$ cat src/rtl/rshift_8_seq.sv
// Iterative right-shift sequencer: logical/arithmetic shift by 0..31 using a 1/2/4 mux datapath of up to 7 positions per pass.
// Latency: result valid ceil(amt/7)+1 cycles after accept (1 cycle for amt==0); no early exit on saturation.
// Backpressure: result held in DONE until out_ready; a new request is accepted in IDLE or in DONE on the consuming cycle.
module rshift_8_seq #(
  parameter int WIDTH = 8,
  parameter int AMT_W = 5
) (
  input  logic             clk,
  input  logic             rst,
  input  logic             in_valid,
  output logic             in_ready,
  input  logic [WIDTH-1:0] in_data,
  input  logic [AMT_W-1:0] in_amt,
  input  logic             in_arith,
  output logic             out_valid,
  input  logic             out_ready,
  output logic [WIDTH-1:0] out_data,
  output logic             busy
);

  localparam int LVL = $clog2(WIDTH);
  localparam logic [AMT_W-1:0] STEP_MAX = AMT_W'(WIDTH - 1);

  typedef enum logic [1:0] {
    IDLE  = 2'd0,
    SHIFT = 2'd1,
    DONE  = 2'd2
  } state_t;

  state_t           state_q;
  logic [WIDTH-1:0] data_q;
  logic [AMT_W-1:0] rem_q;
  logic             arith_q;
  logic             out_valid_q;
  logic [WIDTH-1:0] out_data_q;

  logic [AMT_W-1:0] step_d;
  logic [WIDTH-1:0] data_d;
  logic             fill;
  logic             accept;

  assign in_ready  = !rst && ((state_q == IDLE) || ((state_q == DONE) && out_ready));
  assign accept    = in_valid && in_ready;
  assign out_valid = out_valid_q;
  assign out_data  = out_data_q;
  assign busy      = (state_q != IDLE);

  // The sign bit never changes under arithmetic fill, so data_q's MSB is the fill source every pass.
  assign fill = arith_q & data_q[WIDTH-1];

  // Per-pass shift: clamp the remaining amount to one pass, then run it through the 1/2/4 mux levels.
  always_comb begin
    step_d = (rem_q > STEP_MAX) ? STEP_MAX : rem_q;
    data_d = data_q;
    for (int k = 0; k < LVL; k++) begin
      if (step_d[k]) begin
        data_d = (data_d >> (1 << k)) |
                 (fill ? ~({WIDTH{1'b1}} >> (1 << k)) : {WIDTH{1'b0}});
      end
    end
  end

  // Sequencer FSM: accept, iterate passes, then hold the registered result until consumed.
  always_ff @(posedge clk) begin
    if (rst) begin
      state_q     <= IDLE;
      data_q      <= '0;
      rem_q       <= '0;
      arith_q     <= 1'b0;
      out_valid_q <= 1'b0;
      out_data_q  <= '0;
    end else begin
      case (state_q)
        SHIFT: begin
          data_q <= data_d;
          rem_q  <= rem_q - step_d;
          if (rem_q == step_d) begin
            state_q     <= DONE;
            out_valid_q <= 1'b1;
            out_data_q  <= data_d;
          end
        end
        IDLE, DONE: begin
          // Consumption first; a same-cycle accept below overrides it.
          if ((state_q == DONE) && out_ready) begin
            state_q     <= IDLE;
            out_valid_q <= 1'b0;
          end
          if (accept) begin
            data_q  <= in_data;
            rem_q   <= in_amt;
            arith_q <= in_arith;
            if (in_amt == '0) begin
              state_q     <= DONE;
              out_valid_q <= 1'b1;
              out_data_q  <= in_data;
            end else begin
              state_q     <= SHIFT;
              out_valid_q <= 1'b0;
            end
          end
        end
        default: begin
          state_q     <= IDLE;
          out_valid_q <= 1'b0;
        end
      endcase
    end
  end

endmodule
$ cat config.mk
export PLATFORM = asap7
export DESIGN_NAME = rshift_8_seq
export DESIGN_NICKNAME = d
export VERILOG_FILES = /design/src/rtl/rshift_8_seq.sv
export SDC_FILE = /design/constraint.sdc
export NUM_CORES = 1
export LEC_CHECK = 0
export BUFFER_PORTS_ARGS = -buffer_cell BUFx4_ASAP7_75t_R
export CAP_MARGIN = 10
export CELL_PAD_IN_SITES_DETAIL_PLACEMENT = 0
export CELL_PAD_IN_SITES_GLOBAL_PLACEMENT = 1
export CORE_ASPECT_RATIO = 0.7
export CORE_MARGIN = 0.75
export CORE_UTILIZATION = 35
export CORNER = BC
export DETAILED_ROUTE_END_ITERATION = 12
export GPL_TIMING_DRIVEN = 1
export PLACE_DENSITY_LB_ADDON = 0.1
export SYNTH_ARGS = -nofsm -noshare
export SYNTH_HDL_FRONTEND = slang
export SYNTH_SLANG_ARGS = --single-unit
$ cat constraint.sdc
# times in ps, capacitances in fF
create_clock -name clk -period 270 [get_ports clk]
set_input_delay 13.5 -clock clk [delete_from_list [all_inputs] [get_ports clk]]
set_output_delay 13.5 -clock clk [all_outputs]
set_load 2 [all_outputs]
==> reports/qor.csv, run 1 <==
stage,metric,value,unit
global_route,Congestion Overflow GR,0,
route,first drt pass iteration count,3,
power_and_ir_drop,internal cell power,0.227,mW
power_and_ir_drop,sequential group share of total power,0.462,
power_and_ir_drop,Comb power frac,0.359,
synth,Mapped Nets,221,
power_and_ir_drop,Sw Pwr,0.125,mW
timing,Slew @ Worst Pin,80.0,ps
synth,adder-cell share of the synthesized area,0,
synth,Simple-Gate Fraction of Synth Area,0.202,
power_and_ir_drop,Switching Share,0.356,
floorplan,num ports,29,
clock_tree,Root Driver,BUFx2,
timing,final clock skew,3.94,ps
clock_tree,cts bufs inserted,3,
placement,port bufs,28,
timing,crit share post-route,0.802,
power_and_ir_drop,Leak,16.8,nW
layout,fillcell total,361,
synth,complex-gate fraction of the synthesized area,0.416,
power_and_ir_drop,clock power share,0.179,
clock_tree,Clock Path Buffers,2,
global_route,vias in the first global route,1825,
power_and_ir_drop,Power Dens Cells,12100,nW/um2
floorplan,Die Height,8.57,um
timing,Final Hold Viols,0,
placement,Post-DP Area,28.1,um2
placement,GPL Wtd Cong,0.568,
run,max-cap viol count,0,
power_and_ir_drop,Peak VDD IR,2.90,mV
synth,Synth Register Bits,24,
synth,Mean Syn Cell Area,0.123,um2
clock_tree,Worst-path clk slew,33,ps
layout,fin area,28.9,um2
layout,ANT cells,0,
critical_path,Crit. Startpoint,rem_q[3],
route,count of antenna-violating nets left after detailed routing,0,
critical_path,Worst Path Arrival,255,ps
clock_tree,CTS tree,built,
critical_path,Critical Path Fanout Max,12,
layout,Final nets,247,
floorplan,chip width,11.6,um
floorplan,core area,67.8,um2
clock_tree,clock sinks,24,
synth,Syn Std Cell Area,25.0,um2
synth,sequential cell area fraction in the yosys report,0.280,
synth,xor/xnor cell area share of the yosys netlist,0,
global_route,largest net degree at the start of global routing,20,
clock_tree,post-cts repair resize count,0,
critical_path,crit path launch type,register,
layout,share of layout cells above drive strength 1,0.368,
floorplan,Die ar.,99.4,um2
route,wire length per cell,2.10,um
global_route,Total GRT Usage,0.0726,
timing,Final Max Tran Viols,0,
clock_tree,Post CTS Setup Buffer Count,0,
outcome,status,completed,
clock_tree,later-pin clock latency in the skew report,38,ps
floorplan,standard-cell rows,25,
timing,RSZ-0062 raised after global routing,false,
synth,Unique masters post-synth,29,
critical_path,CP endpoint kind,register,
layout,synthesis-to-layout area growth,15.7,%
hold_path,Hold Startpoint,in_data[1],
timing,Peak Freq,4620,MHz
power_and_ir_drop,total chip power,0.352,mW
route,final wirelength,584,um
synth,largest family of logic cells by synthesized area,compound AO/OA/AOI/OAI gates,
global_route,global-route wire length before repair,941,um
route,DRC,0,
timing,Fin Setup TNS,0,ps
critical_path,Worst Path Required,308,ps
clock_tree,CTS Hold Bufs,6,
layout,register area,7.00,um2
critical_path,RR Startpoint,rem_q[3],
floorplan,starting density of the core,0.369,
route,Vias/cell,7.24,
route,via count,2012,
timing,Tmin final,217,ps
timing,worst rel slew slack,0.750,
layout,Finished Core Util,0.427,
layout,area of the multi-input gates,15.5,um2
synth,ys flop type,DFFHQNx1,
synth,Ys Warns,1,
clock_tree,H-tree depth,1,
timing,# setup viols final,0,
hold_path,type of the tightest min-delay check,primary input to register,
placement,post-DP HPWL,443,um
critical_path,critical path class,register to register,
critical_path,R2R Setup Slk,53,ps
synth,ys async rst share,0,
route,DR iter-0 viols,63,
synth,Synth Instances,203,
==> final timing paths <==
kind,end,depth (start not counted)
max,out_data[3],5
min,out_data[1],3
max reg2reg,out_data[3],5
min reg2reg,data_q[0],1
==> state kept, by name (all words and copies together) (netlist names) <==
register	flops
data_q	8
state_q	2
out_data	8
rem_q	5
arith_q	1
==> layout by cell type (no fill, tap or decap) <==
cell type,count
AND2x2,12
AND3x1,7
AND3x2,1
AND4x1,5
AO21x1,22
AO221x1,7
AO31x2,1
AO32x1,5
AO33x2,1
AOI211x1,5
AOI21x1,9
AOI221x1,5
AOI22x1,3
BUFx2,10
BUFx3,5
BUFx4,28
DFFHQNx1,24
INVx1,20
INVx2,1
INVx3,1
NAND2x1,10
NAND3x1,4
NOR2x1,7
OA211x2,12
OA21x2,10
OAI21x1,6
OR2x2,2
OR3x1,4
OR5x1,1
==> cells by family after synthesis <==
family          after synthesis
compound gates               86
simple gates                 53
buf+inv                      40
flops                        24
==> final cells by class <==
cell class,count,area share
Tap cell,50,0.0504
Sequential cell,24,0.242
Clock buffer,3,0.00756
Multi-Input combinational cell,139,0.534
Inverter,21,0.0322
Timing Repair Buffer,40,0.131
Clock inverter,1,0.00252
==> Yosys cell counts, drive strengths merged (6+ instances only) <==
cell	number	area (um2)
DFFHQN	24	7.00
AO21	22	1.92
INV	21	0.933
BUF	19	1.62
AND2	12	1.05
OA211	12	1.40
NAND2	10	0.875
OA21	10	1.02
AOI21	9	1.05
AND3	8	0.714
AO221	7	1.02
NOR2	7	0.612
OAI21	6	0.700
==> worst max-delay path: stages (launching register included) <==
cell and delay [ps]:
DFFHQNx1 73, AOI21x1 34, AOI22x1 18, AND3x1 32, OA211x2 37, AO32x1 22
==> layer usage <==
| metal | up-vias | global-route usage | routed length, um |
|---|---|---|---|
| M3 | 102 | 0.125 | 261 |
| M2 | 1102 | 0.198 | 277 |
| M4 | 17 | 0.0193 | 39 |
| M5 | 0 | 0.0104 | 6 |
| M6 | 0 | 0 | 0 |
| M7 | - | 0 | 0 |
| M1 | 791 | - | - |
==> power by group through the flow <==
stage	combinational, mW	clock, mW	sequential, mW
6_report	0.126	0.0629	0.162
5_1_grt	0.133	0.0674	0.164
4_1_cts	0.126	0.0639	0.163
3_5_place_dp	0.124	0	0.168
3_3_place_gp	0.124	0	0.168
2_1_floorplan	0.110	0	0.159
==> stage by stage <==
stage               hold WS, ps  setup WS (ps)  std cells
CTS                       0.410           55.2        277
detailed placement         36.3           52.6        267
finish                     3.09           53.4        278
global placement           36.2           54.7        267
global route               1.49           46.7        278
floorplan                  19.3           88.9        203
No activity file was read; power rests on OpenSTA's default activity.
==> run 2, diff against run 1 <==
clock period = 220 ps   (was 270 ps; I/O delays follow)
==> run 2 against run 1 <==
Compared with the run above: worst setup slack worse by 34 ps; clock skew up 0.081 ps; sequential power grew 21%; largest power group unchanged; die area unchanged.
==> reports/qor.csv, run 2 (synthesized netlist as in run 1, its figures left out) <==
stage,metric,value,unit
critical_path,Critical Path Fanout Max,10,
route,final wirelength,578,um
floorplan,standard-cell rows,25,
timing,Slew @ Worst Pin,72.4,ps
critical_path,crit path launch type,register,
clock_tree,later-pin clock latency in the skew report,39,ps
floorplan,Die Height,8.57,um
route,DR iter-0 viols,33,
route,WL M4,51,um
timing,Fin Setup TNS,0,ps
layout,synthesis-to-layout area growth,18.8,%
floorplan,core area,67.8,um2
global_route,vias in the first global route,1845,
route,via count,2049,
timing,Peak Freq,5000,MHz
hold_path,type of the tightest min-delay check,primary input to register,
placement,GPL Wtd Cong,0.587,
timing,# setup viols final,0,
clock_tree,cts bufs inserted,3,
layout,"most common cell after layout, fill and taps aside",BUFx4,
placement,post-DP HPWL,444,um
power_and_ir_drop,Sw Pwr,0.157,mW
timing,crit share post-route,0.910,
global_route,largest net degree at the start of global routing,20,
floorplan,Die ar.,99.4,um2
route,M3 wire len,255,um
clock_tree,H-tree depth,1,
power_and_ir_drop,total chip power,0.440,mW
run,max-cap viol count,0,
power_and_ir_drop,Switching Share,0.357,
layout,most frequent cells in the layout,"28 x BUFx4, 24 x DFFHQNx1, 22 x AO21x1, 20 x INVx1, 13 x BUFx3",
power_and_ir_drop,clock power share,0.181,
route,wire length per cell,2.01,um
floorplan,num ports,29,
clock_tree,CTS tree,built,
timing,Final Hold Viols,0,
global_route,global-route wire length before repair,914,um
timing,final clock skew,4.02,ps
power_and_ir_drop,Power Dens Cells,14800,nW/um2
power_and_ir_drop,Comb power frac,0.374,
power_and_ir_drop,sequential group share of total power,0.446,
global_route,Congestion Overflow GR,0,
clock_tree,Root Driver,BUFx2,
floorplan,chip width,11.6,um
timing,Tmin final,200,ps
global_route,Total GRT Usage,0.0705,
route,Vias/cell,7.14,
timing,RSZ-0062 raised after global routing,false,
route,DRC,0,
floorplan,starting density of the core,0.369,
critical_path,Critical Path Slowest Stage Cell,DFFHQNx1,
route,wire length on M2,263,um
power_and_ir_drop,Peak VDD IR,4.33,mV
clock_tree,Clock Path Buffers,2,
timing,worst rel slew slack,0.774,
clock_tree,Worst-path clk slew,35,ps
placement,port bufs,28,
critical_path,critical path class,register to register,
layout,ANT cells,0,
layout,fillcell total,345,
clock_tree,clock sinks,24,
layout,Final nets,256,
power_and_ir_drop,Leak,17.7,nW
clock_tree,post-cts repair resize count,0,
critical_path,Worst Path Arrival,228,ps
timing,Final Max Tran Viols,0,
layout,share of layout cells above drive strength 1,0.392,
route,first drt pass iteration count,2,
critical_path,CP endpoint kind,register,
route,count of antenna-violating nets left after detailed routing,0,
critical_path,Max stage delay on crit path,69,ps
power_and_ir_drop,internal cell power,0.283,mW
critical_path,Worst Path Required,248,ps
critical_path,CP Cell Sequence,NAND3x1 > OAI21x1 > OA211x2 > OR3x1 > AOI21x1,
outcome,status,completed,
run 2: cell types whose count changed in the layout (fill, tap and decap cells not counted), sizes merged:
| cell | previous run | this run |
|---|---|---|
| BUF | 43 | 52 |
run 2: critical path: cells and delay by family, from the launching register on:
| kind | cells | cell delay [ps] |
|---|---|---|
| and+or+nand+nor | 2 | 71 |
| AOI/OAI and AO/OA | 3 | 48 |
| DFF | 1 | 69 |
run 2: power by group through the flow:
stage               Sequential (mW)  Combinational [mW]  Clock [mW]
floorplan                     0.195               0.135           0
global placement              0.202               0.161           0
detailed placement            0.202               0.161           0
CTS                           0.196               0.164      0.0795
global route                  0.197               0.172      0.0845
finish                        0.196               0.164      0.0795
run 2: worst paths after layout:
kind / depth (start not counted) / slack [ps] / startpoint / to
max reg2reg: 5 / 20 / rem_q[3] / data_q[6]
min reg2reg: 1 / 45 / data_q[0] / data_q[0]
min: 3 / 2 / rst / out_data[6]
max: 5 / 20 / rem_q[3] / data_q[6]
run 2: repair_timing:
| action | CTS | global route |
|---|---|---|
| hold endpoints to repair | 10 | 1 |
| hold buffers | 7 | 1 |
| setup endpoints to repair | 0 | 0 |
| setup buffers | 0 | 0 |
run 2: stage by stage:
step / area [um2] / util / hold slack [ps] / worst slack, ps / instances
after floorplan: 25.0 / - / 16.8 / 38.9 / 203
after global placement: 28.8 / 0.425 / 33.8 / 20.3 / 275
after detailed placement: 28.8 / 0.425 / 33.9 / 19.6 / 275
after CTS: 29.6 / 0.437 / 0.108 / 20.3 / 286
after global routing: 29.7 / 0.438 / 2.56 / 12.0 / 287
final: 29.7 / 0.438 / 1.82 / 19.8 / 287
run 2: cell type report:
class | instances | area [um2] | area share
inverter | 21 | 0.933 | 0.0314
timing repair buffer | 49 | 4.58 | 0.154
clock inverter | 1 | 0.0729 | 0.00245
multi-input combinational | 139 | 15.5 | 0.520
tap | 50 | 1.46 | 0.0491
clock buffer | 3 | 0.219 | 0.00736
sequential | 24 | 7.00 | 0.236
run 2: routing by layer:
layer / up-vias / GRT usage / part of all wire
M7: - / 0 / 0
M6: 0 / 0 / 0
M2: 1116 / 0.189 / 0.46
M3: 107 / 0.123 / 0.44
M4: 17 / 0.0209 / 0.088
M1: 809 / - / -
M5: 0 / 0.00997 / 0.016
==> run 3, diff against run 2 <==
HOLD_SLACK_MARGIN = 12.0   (was default)
clock period = 210 ps   (was 220 ps; I/O delays follow)
==> run 3 against run 2 <==
Compared with the run above: power grew 8.3%; final cell count grew 6.3%; via count grew 4.0%; clock power grew 11%; flip-flop and latch count is the same; critical path depth grew 1; sequential power grew 4%; register-to-register slack lost 13 ps; maximum frequency shrank 1.5%; clock-buffer cell count grew 1.
==> reports/qor.csv, run 3 (synthesized netlist as in run 1, its figures left out) <==
stage,metric,value,unit
outcome,status,completed,
floorplan,starting density of the core,0.369,
critical_path,WP buf/inv,2,
timing,Tmin final,203,ps
critical_path,R2R Setup Slk,7,ps
clock_tree,Post CTS Setup Buffer Count,0,
layout,Non-Filler Instances,305,
global_route,Total GRT Usage,0.0764,
clock_tree,CTS tree,built,
route,M3 wire len,266,um
route,Top Layer Used,M5,
timing,# setup viols final,0,
route,wire length on M2,276,um
layout,"most common cell after layout, fill and taps aside",BUFx4,
clock_tree,later-pin clock latency in the skew report,38,ps
timing,crit share post-route,0.968,
placement,placed instance count,278,
hold_path,type of the tightest min-delay check,primary input to register,
critical_path,Max stage delay on crit path,60,ps
placement,port bufs,28,
critical_path,Worst Path Required,242,ps
timing,worst rel slew slack,0.802,
floorplan,Die Height,8.57,um
global_route,Congestion Overflow GR,0,
floorplan,standard-cell rows,25,
timing,Final Max Tran Viols,0,
placement,GPL Wtd Cong,0.566,
route,DR iter-0 viols,83,
critical_path,crit path launch type,register,
power_and_ir_drop,Leak,18.9,nW
layout,ANT cells,0,
placement,post-DP HPWL,456,um
floorplan,core area,67.8,um2
global_route,global-route wire length before repair,986,um
critical_path,Worst Path Arrival,236,ps
route,via count,2130,
global_route,vias in the first global route,1984,
route,WL M4,48,um
clock_tree,Clock Path Buffers,2,
power_and_ir_drop,Peak VDD IR,3.71,mV
critical_path,"Top cell by count, worst path",AND3x1,
layout,Finished Core Util,0.460,
critical_path,CP endpoint kind,register,
clock_tree,Worst-path clk slew,32,ps
route,wire length per cell,1.97,um
clock_tree,H-tree depth,1,
route,Vias/cell,6.98,
timing,Final Hold Viols,0,
floorplan,num ports,29,
run,max-cap viol count,0,
layout,share of layout cells above drive strength 1,0.439,
timing,Slew @ Worst Pin,63.5,ps
layout,fillcell total,378,
clock_tree,clock sinks,24,
floorplan,chip width,11.6,um
timing,Fin Setup TNS,0,ps
layout,synthesis-to-layout area growth,24.7,%
clock_tree,Root Driver,BUFx2,
timing,Peak Freq,4920,MHz
critical_path,Critical Path Fanout Max,14,
critical_path,Critical Path Slowest Stage Cell,DFFHQNx2,
route,DRC,0,
timing,final clock skew,4.18,ps
route,final wirelength,602,um
route,count of antenna-violating nets left after detailed routing,0,
critical_path,critical path's top delay family,flip-flops,
power_and_ir_drop,Power Dens Cells,15300,nW/um2
clock_tree,cts bufs inserted,3,
critical_path,CP Cell Sequence,BUFx6f > AOI22x1 > AND3x1 > AND3x1 > AO221x1 > BUFx2,
floorplan,Die ar.,99.4,um2
timing,RSZ-0062 raised after global routing,false,
critical_path,critical path class,register to register,
route,first drt pass iteration count,4,
layout,Final nets,274,
global_route,largest net degree at the start of global routing,19,
layout,most frequent cells in the layout,"28 x BUFx4, 26 x BUFx2, 23 x DFFHQNx1, 22 x AO21x1, 20 x INVx1",
run 3: cell count changes in the layout (fill, tap and decap cells not counted), sizes merged:
cell  before  now
BUF       52   71
INV       22   21
run 3: cell type report:
| class | count | area [um2] | share of cell area |
|---|---|---|---|
| multi-input combinational | 139 | 15.5 | 0.496 |
| sequential | 24 | 7.01 | 0.225 |
| timing repair buffer | 67 | 5.99 | 0.192 |
| tap | 50 | 1.46 | 0.0468 |
| inverter | 21 | 0.933 | 0.0299 |
| clock buffer | 4 | 0.335 | 0.0108 |
run 3: layer usage:
layer / GRT usage / vias up
M5: 0.0137 / 0
M2: 0.200 / 1146
M1: - / 845
M4: 0.0217 / 20
M3: 0.136 / 119
M6: 0 / 0
M7: 0 / -
run 3: path summary, 6_finish.rpt:
kind	from	end	cells past startpoint
hold / removal	in_data[1]	data_q[1]	4
hold reg to reg	data_q[0]	data_q[0]	1
setup / recovery	state_q[0]	out_data[1]	6
setup reg to reg	state_q[0]	out_data[1]	6
run 3: power breakdown:
| group | switching, mW | internal [mW] | total (mW) |
|---|---|---|---|
| combinational | 0.0914 | 0.0931 | 0.185 |
| clock | 0.0573 | 0.0311 | 0.0883 |
| sequential | 0.0155 | 0.188 | 0.204 |
run 3: per-stage QoR:
stage	instance area [um2]	hold WS, ps	total power, mW	setup WS [ps]
after floorplan	25.0	16.3	0.345	28.9
after global placement	29.2	33.3	0.384	14.6
after detailed placement	29.2	33.5	0.384	13.7
after CTS	31.2	13.3	0.476	5.36
after global routing	31.2	12.6	0.491	1.96
final	31.2	14.2	0.477	6.70
run 3: repair_timing:
item                                   4_1_cts  5_1_grt
endpoints found under the hold margin       18        0
hold buffers                                23        0
setup endpoints to repair                    0        1
resized for setup                            0        1
run 3: worst reg2reg max path: cells and delay by family, from the launching register on:
kind | cells | stage delay [ps]
AOI/OAI and AO/OA | 2 | 40
buffers and inverters | 2 | 39
DFF | 1 | 60
and+or+nand+nor | 2 | 60
